### src/rtl/lcd_line_capture_if.sv
`default_nettype none
// ---------------------------------------------------------------------------
// Module   : lcd_line_capture_if
// Purpose  : Framebuffer byte-write channel (address, data, valid/ready).
// Revision : 1.0 - initial release
// ---------------------------------------------------------------------------
interface lcd_line_capture_if;
   logic [12:0] fb_addr;
   logic [7:0]  fb_data;
   logic        fb_valid;
   logic        fb_ready;

   modport master (output fb_addr, output fb_data, output fb_valid, input fb_ready);
   modport slave  (input fb_addr, input fb_data, input fb_valid, output fb_ready);
endinterface
`default_nettype wire

### src/rtl/lcd_line_capture.sv
`default_nettype none
// ---------------------------------------------------------------------------
// Module   : lcd_line_capture
// Purpose  : Palette-maps PPU pixels, packs 4 shades per byte and queues
//            framebuffer writes in a small FIFO.
// Revision : 1.0 - initial release
// ---------------------------------------------------------------------------
module lcd_line_capture #(
   parameter int FIFO_DEPTH  = 4,
   parameter int LINE_PIXELS = 160,
   parameter int LINES       = 144
) (
   input  wire logic        clk,
   input  wire logic        rst,
   input  wire logic        lcd_pixel,
   input  wire logic [1:0]  lcd_color,
   input  wire logic        lcd_hsync,
   input  wire logic        lcd_vsync,
   input  wire logic [7:0]  bgp,
   lcd_line_capture_if.master fb,
   output logic             frame_start,
   output logic             overflow,
   output logic             line_error
);
   localparam int c_xw = $clog2(LINE_PIXELS + 1);
   localparam int c_yw = $clog2(LINES + 1);
   localparam int c_pw = (FIFO_DEPTH > 1) ? $clog2(FIFO_DEPTH) : 1;
   localparam logic [c_xw-1:0] c_line_pixels = c_xw'(LINE_PIXELS);
   localparam logic [c_yw-1:0] c_lines       = c_yw'(LINES);
   localparam logic [12:0]     c_line_bytes  = 13'(LINE_PIXELS / 4);
   localparam logic [c_pw:0]   c_depth       = (c_pw + 1)'(FIFO_DEPTH);

   logic              r_hsync_q, r_vsync_q;
   logic [c_xw-1:0]   r_x;
   logic [c_yw-1:0]   r_y;
   logic [12:0]       r_line_base;
   logic [7:0]        r_pack;
   logic [1:0]        r_cnt;
   logic [12:0]       r_mem_addr [FIFO_DEPTH];
   logic [7:0]        r_mem_data [FIFO_DEPTH];
   logic [c_pw-1:0]   r_wr_ptr, r_rd_ptr;
   logic [c_pw:0]     r_count;
   logic              r_frame_start, r_overflow, r_line_error;

   logic              w_hs_rise, w_vs_rise, w_vs_fall, w_line_end;
   logic              w_in_frame, w_accept, w_overrun;
   logic [1:0]        w_shade;
   logic [c_xw-1:0]   w_x_after, w_x_last;
   logic [2:0]        w_cnt_after;
   logic [7:0]        w_pack_after, w_push_data;
   logic [12:0]       w_push_addr;
   logic              w_full_byte, w_flush, w_push, w_pop, w_full, w_write;

   assign w_hs_rise  = lcd_hsync & ~r_hsync_q;
   assign w_vs_rise  = lcd_vsync & ~r_vsync_q;
   assign w_vs_fall  = ~lcd_vsync & r_vsync_q;
   assign w_line_end = w_hs_rise & ~w_vs_rise;

   assign w_in_frame = (r_y < c_lines);
   assign w_accept   = lcd_pixel & w_in_frame & (r_x < c_line_pixels);
   assign w_overrun  = lcd_pixel & w_in_frame & ~(r_x < c_line_pixels);
   assign w_shade    = bgp[{lcd_color, 1'b0} +: 2];

   // State as it stands after this cycle's pixel, so a line end in the same
   // cycle flushes a byte that already includes it.
   assign w_x_after    = r_x + {{(c_xw - 1){1'b0}}, w_accept};
   assign w_x_last     = w_x_after - {{(c_xw - 1){1'b0}}, 1'b1};
   assign w_cnt_after  = {1'b0, r_cnt} + {2'b00, w_accept};
   assign w_pack_after = w_accept ? {r_pack[5:0], w_shade} : r_pack;

   assign w_full_byte  = w_accept & (r_cnt == 2'd3);
   assign w_flush      = w_line_end & (w_cnt_after != 3'd0) & ~w_full_byte;
   assign w_push       = (w_full_byte | w_flush) & ~w_vs_rise;
   assign w_push_addr  = r_line_base + 13'(w_x_last[c_xw-1:2]);

   always_comb begin
      w_push_data = w_pack_after;
      case (w_cnt_after)
         3'd1:    w_push_data = {w_pack_after[1:0], 6'b0};
         3'd2:    w_push_data = {w_pack_after[3:0], 4'b0};
         3'd3:    w_push_data = {w_pack_after[5:0], 2'b0};
         default: w_push_data = w_pack_after;
      endcase
   end

   assign w_pop   = fb.fb_valid & fb.fb_ready;
   assign w_full  = (r_count == c_depth);
   assign w_write = w_push & (~w_full | w_pop);

   always_ff @(posedge clk) begin
      if (rst) begin
         r_hsync_q     <= 1'b1;
         r_vsync_q     <= 1'b1;
         r_x           <= '0;
         r_y           <= '0;
         r_line_base   <= '0;
         r_pack        <= '0;
         r_cnt         <= '0;
         r_wr_ptr      <= '0;
         r_rd_ptr      <= '0;
         r_count       <= '0;
         r_frame_start <= 1'b0;
         r_overflow    <= 1'b0;
         r_line_error  <= 1'b0;
      end else begin
         r_hsync_q     <= lcd_hsync;
         r_vsync_q     <= lcd_vsync;
         r_frame_start <= w_vs_fall;
         if (w_push & w_full & ~w_pop)
            r_overflow <= 1'b1;
         if (w_overrun | (w_line_end & w_in_frame & (w_x_after != c_line_pixels)))
            r_line_error <= 1'b1;
         if (w_accept)
            r_pack <= w_pack_after;

         if (w_vs_rise) begin
            r_x         <= '0;
            r_y         <= '0;
            r_line_base <= '0;
            r_cnt       <= '0;
         end else if (w_line_end) begin
            r_x   <= '0;
            r_cnt <= '0;
            // y saturates at LINES so the address never walks past the frame
            if (w_in_frame) begin
               r_y         <= r_y + 1'b1;
               r_line_base <= r_line_base + c_line_bytes;
            end
         end else if (w_accept) begin
            r_x   <= w_x_after;
            r_cnt <= w_cnt_after[1:0];
         end

         if (w_write) begin
            r_mem_addr[r_wr_ptr] <= w_push_addr;
            r_mem_data[r_wr_ptr] <= w_push_data;
            r_wr_ptr             <= r_wr_ptr + 1'b1;
         end
         if (w_pop)
            r_rd_ptr <= r_rd_ptr + 1'b1;
         r_count <= r_count + (c_pw + 1)'(w_write) - (c_pw + 1)'(w_pop);
      end
   end

   assign fb.fb_valid = (r_count != '0);
   assign fb.fb_addr  = r_mem_addr[r_rd_ptr];
   assign fb.fb_data  = r_mem_data[r_rd_ptr];
   assign frame_start = r_frame_start;
   assign overflow    = r_overflow;
   assign line_error  = r_line_error;
endmodule
`default_nettype wire

### src/flat_wrapper.sv
// flat-port wrapper written by rule: the top's interface ports become plain ports
module lcd_line_capture_flat 
#(
   parameter int FIFO_DEPTH  = 4,
   parameter int LINE_PIXELS = 160,
   parameter int LINES       = 144
)
  (clk, rst, lcd_pixel, lcd_color, lcd_hsync, lcd_vsync, bgp, frame_start, overflow, line_error, fb_fb_addr, fb_fb_data, fb_fb_valid, fb_fb_ready);
  lcd_line_capture_if fb_i ();
  input  wire logic clk;
  input  wire logic rst;
  input  wire logic lcd_pixel;
  input  wire logic [1:0] lcd_color;
  input  wire logic lcd_hsync;
  input  wire logic lcd_vsync;
  input  wire logic [7:0] bgp;
  output logic frame_start;
  output logic overflow;
  output logic line_error;
  output wire logic [$bits(fb_i.fb_addr)-1:0] fb_fb_addr;
  output wire logic [$bits(fb_i.fb_data)-1:0] fb_fb_data;
  output wire logic [$bits(fb_i.fb_valid)-1:0] fb_fb_valid;
  input wire logic [$bits(fb_i.fb_ready)-1:0] fb_fb_ready;
  assign fb_fb_addr = fb_i.fb_addr;
  assign fb_fb_data = fb_i.fb_data;
  assign fb_fb_valid = fb_i.fb_valid;
  assign fb_i.fb_ready = fb_fb_ready;
  lcd_line_capture #(.FIFO_DEPTH(FIFO_DEPTH), .LINE_PIXELS(LINE_PIXELS), .LINES(LINES)) u_core (.clk(clk), .rst(rst), .lcd_pixel(lcd_pixel), .lcd_color(lcd_color), .lcd_hsync(lcd_hsync), .lcd_vsync(lcd_vsync), .bgp(bgp), .fb(fb_i), .frame_start(frame_start), .overflow(overflow), .line_error(line_error));
endmodule
### config.mk
export PLATFORM = asap7
export DESIGN_NAME = lcd_line_capture_flat
export DESIGN_NICKNAME = d
export VERILOG_FILES = /design/src/rtl/lcd_line_capture_if.sv /design/src/rtl/lcd_line_capture.sv /design/src/flat_wrapper.sv
export SDC_FILE = /design/constraint.sdc
export NUM_CORES = 1
export LEC_CHECK = 0
export BUFFER_PORTS_ARGS = -buffer_cell BUFx4_ASAP7_75t_R
export CAP_MARGIN = 20
export CORE_ASPECT_RATIO = 2
export CORE_MARGIN = 1
export CORE_UTILIZATION = 65
export CORNER = TC
export CTS_CLUSTER_SIZE = 28
export DETAILED_ROUTE_END_ITERATION = 16
export PLACE_DENSITY = 0.89
export SLEW_MARGIN = 20
export SYNTH_ARGS = -nofsm -noshare
export SYNTH_HDL_FRONTEND = slang
export SYNTH_SLANG_ARGS = --single-unit
### constraint.sdc
# times in ps, capacitances in fF
create_clock -name clk -period 710 [get_ports clk]
set_clock_uncertainty 5 [all_clocks]
set_input_delay 142 -clock clk [delete_from_list [all_inputs] [get_ports clk]]
set_output_delay 142 -clock clk [all_outputs]
set_load 0.5 [all_outputs]
==> flow_summary.ini, run 1 <==
[floorplanning]
num_io_pins = 41
die_height_um = 19.86
start_util_pct = 66.68
die_w_um = 10.93
core_um2 = 155.4
num_rows = 65
dieArea_um2 = 217.0

[grt]
grt-ovfl-total = 0
grt_pass1_vias = 6801
grt_usage_pct = 11.21
grt_max_degree = 45
grt_pass1_wl_um = 3183

[logic_synthesis]
async_flop_share_pct = 0
synth.area.top_cells = DFFHQNx1, AO21x1, NAND2x1
synth_most_common_cell = DFFHQNx1
syn_nets = 844
synth.cell_area_um2 = 103.6
synth.distinct_cells = 38
yosys-top-cells-count = DFFHQNx1, AO21x1, INVx1
synth_ff_type = DFFHQNx1
synth_top_area_cell = DFFHQNx1
synthDominantCellAreaShare_pct = 37.70
yosysWarnings = 1
synthCells = 826
synth_area_per_cell_um2 = 0.1255
yosysSeqAreaShare_pct = 37.70
ys_ff_latch = 134

[sta]
drv_slew = 0
maxSlewHeadroom_pct = 42.53
hold_viol = 0
fin_crit_sh_pct = 78.25
setup_violations = 0
finalCriticalPeriod_ps = 555.6
worst_slack_ps = 154.4
clock.fmax_ghz = 1.800
tns_ps = 0
tightest_slew_ps = 183.9
rsz0062_at_grt = false

[route]
viasPerCell = 7.132
drc = 0
drt_iter0_drc = 147
ant_nets = 0
firstDrtPassIters = 4
routed_wire_length_per_instance_um = 1.956
finalWirelength_um = 1921
vias = 7004

[layout]
postLayoutCoreUtil_pct = 73.88
area.growth.synth_to_final_pct = 10.80
fin_area_um2 = 114.8
antennaDiodeCount = 0
layout.nets = 857
drive_above_1_share_pct = 32.04
fillers = 730

[placement]
place_hpwl_um = 1377
place_ws_ps = 181.8
gp_congestion = 0.5607
placed_area_um2 = 107.5
portBuffers = 40

[critical_path]
cp_slowest_cell = DFFHQNx2
cp-end-kind = primary output
reg2reg_depth = 9
crit_path_max_incr_delay_ps = 136
path_max_fanout = 44
r2r_slack_ps = 218
cp_num_buf_inv = 2
crit_path_start_kind = flip-flop
cp.arrival_ps = 409
timing.rr.start = u_core.r_cnt[0]
critical_path.top_delay_family = flip-flops
critical_path_class = reg -> out
path_cells = BUFx10 -> NAND2x1 -> OA211x2 -> AO21x1 -> BUFx4
reg2reg_to = u_core.r_mem_addr[3][9]
crit_required_ps = 563

[clocking]
root_buffer = BUFx4
post_cts.repair.setup_buffers = 0
hold_buffers = 0
clockBufferDepth = 2
cts_max_level = 4
cts_sinks = 134
cts_resized = 0
insertion_delay_ps = 85
cts_tree = done
clk_pin_slew_ps = 15
cts_made_buffers = 17

[power_and_ir_drop]
powerDensity_mw_per_mm2 = 6871
total_power_mw = 0.7890
vdd_drop_max_uv = 2618
leakage_nw = 110.7

[worst_hold_path]
min_to = u_core.r_mem_addr[0][9]
min_path_cells = 1
holdCritStartpoint = u_core.r_mem_addr[0][9]
hold_path.class = reg -> reg

[run]
maxCapViolations = 0

[status]
status = completed
==> power by group <==
group          internal (mW)  switching (mW)  total (mW)  leakage [nW]
clock network          0.196          0.0989       0.295          10.5
logic                  0.124          0.0793       0.203          70.7
registers              0.270          0.0208       0.291          29.5
total                  0.590           0.199       0.789           111
==> cell usage in the layout (no fill, tap or decap), types with 2 or more instances in the layout <==
cell type / Yosys / final
DFFHQNx1: 134 / 133
AO21x1: 109 / 109
INVx1: 81 / 81
NAND2x1: 78 / 78
NOR2x1: 59 / 59
AND2x2: 51 / 51
OA21x2: 48 / 48
BUFx4: 0 / 41
OA211x2: 34 / 34
OR3x1: 29 / 29
AND3x1: 28 / 28
BUFx10: 0 / 20
OAI21x1: 17 / 17
OR2x2: 15 / 15
XNOR2x2: 13 / 13
AOI21x1: 13 / 13
AO31x2: 9 / 9
BUFx3: 4 / 9
OR4x1: 8 / 8
XOR2x2: 7 / 7
BUFx24: 0 / 5
XNOR2x1: 4 / 4
OAI22x1: 4 / 4
AND5x1: 3 / 3
AO21x2: 3 / 3
AND4x1: 3 / 3
AND4x2: 3 / 3
AO22x1: 3 / 3
NOR3x1: 2 / 2
NAND3x1: 2 / 2
OR2x4: 2 / 2
AO222x2: 2 / 2
FAx1: 2 / 2
CKINVDCx5p33: 0 / 2
INVx6: 0 / 2
BUFx4f: 1 / 2
==> kinds of logic after synthesis <==
family	count (synthesis)	share of synthesized area, %
AOI/OAI and AO/OA	244	25.04
xor gates and xnor gates	24	3.770
DFF	134	37.70
buffers and inverters	138	8.441
and+or+nand+nor	284	24.65
adders and majority gates	2	0.3939
==> worst max path at each step <==
stage / from / to / slack [ps] / cells after the start
CTS: flip-flop / fb_fb_addr[11] / 159 / 5
detailed placement: lcd_pixel / u_core.r_mem_addr[1][4] / 182 / 10
global placement: lcd_pixel / u_core.r_mem_addr[2][4] / 191 / 10
global route: flip-flop / fb_fb_addr[11] / 140 / 5
finish: flip-flop / fb_fb_addr[11] / 154 / 5
floorplan: lcd_pixel / u_core.r_mem_addr[1][4] / 223 / 10
==> metal layers <==
layer  GRT usage, %  part of all wire, %  routed length [µm]
M7                0                    0                   0
M6                0                    0                   0
M5            2.777                  2.0                  38
M4            2.582                  6.6                 126
M3            27.16                   59                1136
M2            20.98                   32                 618
==> cell type report <==
cell class / instances / area (µm²) / area share (%)
timing repair buffer: 51 / 5.220 / 4.545
multi-input combinational: 554 / 55.81 / 48.60
clock inverter: 5 / 0.9769 / 0.8507
clock buffer: 27 / 6.401 / 5.574
sequential: 134 / 39.09 / 34.04
inverter: 81 / 3.543 / 3.085
tap: 130 / 3.791 / 3.301
==> sequential cells by signal, indices dropped and copies added (netlist names), 3 cells and up, named ones only <==
signal / flops
u_core.r_pack: 8
u_core.r_mem_addr: 52
u_core.r_mem_data: 32
u_core.r_line_base: 10
u_core.r_count: 3
u_core.r_y: 8
u_core.r_x: 8
==> worst register-to-register path, stage delays in order (launching register included) <==
cell	delay (ps)
DFFHQNx1	87
INVx1	47
AND4x2	52
OAI21x1	16
AO21x1	47
OR4x1	107
OR3x1	51
OA21x2	18
OA211x2	36
OAI21x1	9
==> through the flow <==
stage / hold slack [ps] / std cells
after floorplan: 45.18 / 826
after global placement: 46.37 / 950
after detailed placement: 47.18 / 950
after CTS: 47.20 / 982
after global routing: 49.45 / 982
final: 47.96 / 982
Note: power is estimated with default switching activity, not from simulation.
==> run 2: changes to the inputs <==
- CORE_UTILIZATION: 65 -> 62
- PLACE_DENSITY: 0.89 -> 0.86
- clock period: 710 -> 580 ps (I/O delays scaled with it)
==> run 2 against run 1 <==
  * Register-to-register slack worse by 120 ps
  * Critical path depth stayed put
  * Sequential power is 22% higher
  * Combinational power rose by 22%
  * Global-route usage fell by 0.70 points
  * Via count shrank 1.1%
  * Largest cell class unchanged
  * Setup slack got worse by 69 ps
  * Highest routed layer unchanged
  * Power is 20% higher
  * Critical path type unchanged
  * Critical endpoint is now fb_fb_addr[5]
  * Sequential share of layout area is 0.19 points higher
  * Largest power group is now registers
  * Non-clock buffer count rose by 1
  * Clock power rose by 17%
==> flow_summary.ini, run 2 (synthesis gave the netlist of run 1 again) <==
[sta]
maxSlewHeadroom_pct = 55.67
rsz0062_at_grt = false
drv_slew = 0
finalCriticalPeriod_ps = 494.7
tns_ps = 0
hold_viol = 0
fin_crit_sh_pct = 85.30
clock.fmax_ghz = 2.021
setup_violations = 0
tightest_slew_ps = 141.9

[clocking]
insertion_delay_ps = 84
hold_buffers = 0
cts_tree = done
clk_pin_slew_ps = 15
root_buffer = BUFx4
clockBufferDepth = 2
post_cts.repair.setup_buffers = 0
cts_max_level = 4
cts_made_buffers = 17
cts_resized = 0
cts_sinks = 134

[route]
firstDrtPassIters = 4
routed_wire_length_per_instance_um = 1.894
finalWirelength_um = 1869
ant_nets = 0
drc = 0
vias = 6924
viasPerCell = 7.015
drt_iter0_drc = 106

[layout]
fin_area_um2 = 114.2
multi_input_area_um2 = 55.81
antennaDiodeCount = 0
area.growth.synth_to_final_pct = 10.19
fillers = 771
top_regs = u_core.r_mem_addr (52), u_core.r_mem_data (32), u_core.r_line_base (10)
max_flop_register = u_core.r_mem_addr
layout.nets = 858
finalNonFillerCells = 987
layout_common_cells = DFFHQNx1, AO21x1, INVx1
final_common_cell = DFFHQNx1
largest_reg_flops = 52
regArea_um2 = 39.09
drive_above_1_share_pct = 32.12

[floorplanning]
die_w_um = 11.14
die_height_um = 20.28
start_util_pct = 63.15
core_um2 = 164.1
num_io_pins = 41
dieArea_um2 = 226.0
num_rows = 67

[critical_path]
crit_required_ps = 459
cp.arrival_ps = 374
crit_path_start_kind = flip-flop
critical_path_class = reg -> out
path_max_fanout = 22
cp-end-kind = primary output

[run]
maxCapViolations = 0

[grt]
grt_pass1_wl_um = 3078
grt_pass1_vias = 6742
grt_max_degree = 39
grt_usage_pct = 10.51
grt-ovfl-total = 0

[placement]
portBuffers = 40
place_hpwl_um = 1373
gp_congestion = 0.5472
placed_area_um2 = 107.5
dp_cells = 955

[power_and_ir_drop]
vdd_drop_max_uv = 2736
powerDensity_mw_per_mm2 = 8283
leakage_nw = 110.0

[status]
status = completed

[worst_hold_path]
hold_path.class = reg -> reg
## run 2: layout make-up
class	count	area share (%)
multi-input combinational	554	48.88
sequential	134	34.23
clock buffer	28	5.503
timing repair buffer	52	4.545
tap	134	3.422
inverter	81	3.103
clock inverter	4	0.3192
## run 2: per-layer routing
layer  vias up  global-route usage, %  routed length [µm]
M1        2770                      -                   -
M2        3825                  18.99                 604
M3         295                  25.81                1111
M4          34                  2.525                 117
M5           0                  2.664                  36
M6           0                      0                   0
M7           -                      0                   0
## run 2: worst paths after layout
kind                      startpoint                      end  slack (ps)  cells after the start
max                        flip-flop            fb_fb_addr[5]          85                      5
min          u_core.r_mem_addr[3][9]  u_core.r_mem_addr[3][9]          48                      1
max reg2reg          u_core.r_cnt[0]  u_core.r_mem_addr[3][9]         101                      9
min reg2reg  u_core.r_mem_addr[3][9]  u_core.r_mem_addr[3][9]          48                      1
## run 2: worst max-delay path, cell delays in order, from the launching register on
cell      delay (ps)
DFFHQNx1          50
BUFx3             40
INVx1             69
OA211x2           71
AO21x1            27
BUFx4             27
## run 2: stage by stage
step	worst slack, ps	util [%]	power, mW	hold slack (ps)
after global placement	98.07	65.53	0.6051	46.42
final	85.28	69.58	0.9458	48.46
after detailed placement	88.40	65.53	0.6105	48.37
after CTS	83.01	69.58	0.9495	48.41
after global routing	67.53	69.58	0.9707	49.59
after floorplan	119.4	-	0.5467	45.18
## run 2: power breakdown
group	switching (mW)	internal, mW
Combinational	0.0964	0.151
Clock	0.112	0.232
Sequential	0.0231	0.331
Total	0.232	0.714
==> run 3: changes to the inputs <==
--- a/constraint.sdc
+++ b/constraint.sdc
@@ -5,2 +5,2 @@
 set_output_delay 116 -clock clk [all_outputs]
-set_load 0.5 [all_outputs]
+set_load 10 [all_outputs]
==> run 3 against run 2 <==
  * Global-route usage fell by 0.21 points
  * Highest routed layer unchanged
  * Largest cell class unchanged
  * Critical path type unchanged
  * Via count down 0.91%
  * Final cell count unchanged
  * Flip-flop and latch count is the same
  * Sequential power about the same
==> flow_summary.ini, run 3 (synthesis gave the netlist of run 1 again) <==
[critical_path]
path_cells = BUFx3 -> INVx1 -> OA211x2 -> AO21x1 -> BUFx4
path_max_fanout = 22
crit_required_ps = 459
reg2reg_to = u_core.r_mem_addr[1][9]
critical_path_class = reg -> out
reg2reg_depth = 9
crit_path_max_incr_delay_ps = 74
crit_path_start_kind = flip-flop
cp-end-kind = primary output
crit_end = fb_fb_addr[0]
timing.rr.start = u_core.r_cnt[0]
r2r_slack_ps = 107
cp_slowest_cell = INVx1
cp.arrival_ps = 395

[power_and_ir_drop]
vdd_drop_max_uv = 3610
powerDensity_mw_per_mm2 = 8922
total_power_mw = 1.011
leakage_nw = 108.5

[clocking]
hold_buffers = 0
clockBufferDepth = 2
cts_sinks = 134
cts_resized = 0
cts_made_buffers = 17
post_cts.repair.setup_buffers = 0
root_buffer = BUFx4
cts_max_level = 4
cts_tree = done
insertion_delay_ps = 86
clk_pin_slew_ps = 15

[grt]
grt-ovfl-total = 0
grt_pass1_wl_um = 3005
grt_usage_pct = 10.30
grt_pass1_vias = 6641
grt_max_degree = 39

[route]
dr_wl_m4_um = 118
viasPerCell = 6.951
finalWirelength_um = 1851
wl_m3_um = 1097
drc = 0
drt_iter0_drc = 154
vias = 6861
firstDrtPassIters = 4
routed_wire_length_per_instance_um = 1.875
ant_nets = 0
drt-m2-wl_um = 590

[floorplanning]
num_rows = 67
dieArea_um2 = 226.0
num_io_pins = 41
die_height_um = 20.28
core_um2 = 164.1
die_w_um = 11.14
start_util_pct = 63.15

[layout]
top_regs = u_core.r_mem_addr (52), u_core.r_mem_data (32), u_core.r_line_base (10)
layout.nets = 858
antennaDiodeCount = 0
fin_area_um2 = 113.3
final_common_cell = DFFHQNx1
area.growth.synth_to_final_pct = 9.369
fillers = 814
layout_common_cells = DFFHQNx1, AO21x1, INVx1
multi_input_area_um2 = 55.81
max_flop_register = u_core.r_mem_addr
drive_above_1_share_pct = 32.12
largest_reg_flops = 52
regArea_um2 = 39.09

[status]
status = completed

[sta]
hold_viol = 0
drv_slew = 0
worst_slack_ps = 64.23
finalCriticalPeriod_ps = 515.8
clock.fmax_ghz = 1.939
tns_ps = 0
setup_violations = 0
fin_crit_sh_pct = 88.93
tightest_slew_ps = 143.7
maxSlewHeadroom_pct = 55.09
rsz0062_at_grt = false

[run]
maxCapViolations = 0

[worst_hold_path]
hold_path.class = reg -> reg
holdCritStartpoint = u_core.r_mem_addr[3][9]

[placement]
place_ws_ps = 78.01
gp_congestion = 0.5400
placed_area_um2 = 107.5
portBuffers = 40
place_hpwl_um = 1362
## run 3: changes by cell type in the layout (fill, tap and decap cells not counted)
cell and delta:
INVx6 +2, INVx5 +2, BUFx2 -2, BUFx10 -2, INVx3 +2, BUFx24 -2
## run 3: per-stage QoR
| stage | instances | hold slack [ps] | utilization, % |
|---|---|---|---|
| after floorplan | 826 | 45.18 | - |
| after global placement | 955 | 46.51 | 65.53 |
| after detailed placement | 955 | 46.81 | 65.53 |
| after CTS | 987 | 46.80 | 69.07 |
| after global routing | 987 | 48.46 | 69.07 |
| final | 987 | 46.66 | 69.07 |
## run 3: worst min-delay path by stage
| stage | endpoint | cells past startpoint |
|---|---|---|
| after floorplan | u_core.r_mem_addr[0][9] | 1 |
| after detailed placement | u_core.r_mem_addr[3][9] | 1 |
| after global placement | u_core.r_mem_addr[0][9] | 1 |
| final | u_core.r_mem_addr[3][9] | 1 |
| after global routing | u_core.r_mem_addr[3][9] | 1 |
| after CTS | u_core.r_mem_addr[3][9] | 1 |
## run 3: where the power goes
| part | leakage (nW) | total [mW] | switching, mW | internal (mW) |
|---|---|---|---|---|
| logic | 70.5 | 0.353 | 0.198 | 0.154 |
| clock network | 8.54 | 0.305 | 0.119 | 0.186 |
| registers | 29.5 | 0.354 | 0.0230 | 0.331 |
| total | 108 | 1.01 | 0.341 | 0.670 |
## run 3: area by class of cell
cell class	count	share of cell area, %
well taps	134	3.447
inverters	81	3.126
flip-flops and latches	134	34.49
repair buffers	52	4.579
clock buffers	22	4.284
clock inverters	10	0.8361
multi-input cells	554	49.24
## run 3: routing by layer
metal	track usage, %	vias to the layer above	share of wire (%)
M7	0	-	0
M6	0	0	0
M5	3.078	0	2.4
M4	2.561	47	6.4
M3	24.97	292	59
M2	18.50	3752	32
M1	-	2770	-
## run 3: worst max-delay path: cells and delay by family (launching register included)
kind / cells / cell delay (ps)
buffers and inverters: 3 / 150
AO/OA/AOI/OAI: 2 / 98
flip-flops: 1 / 51
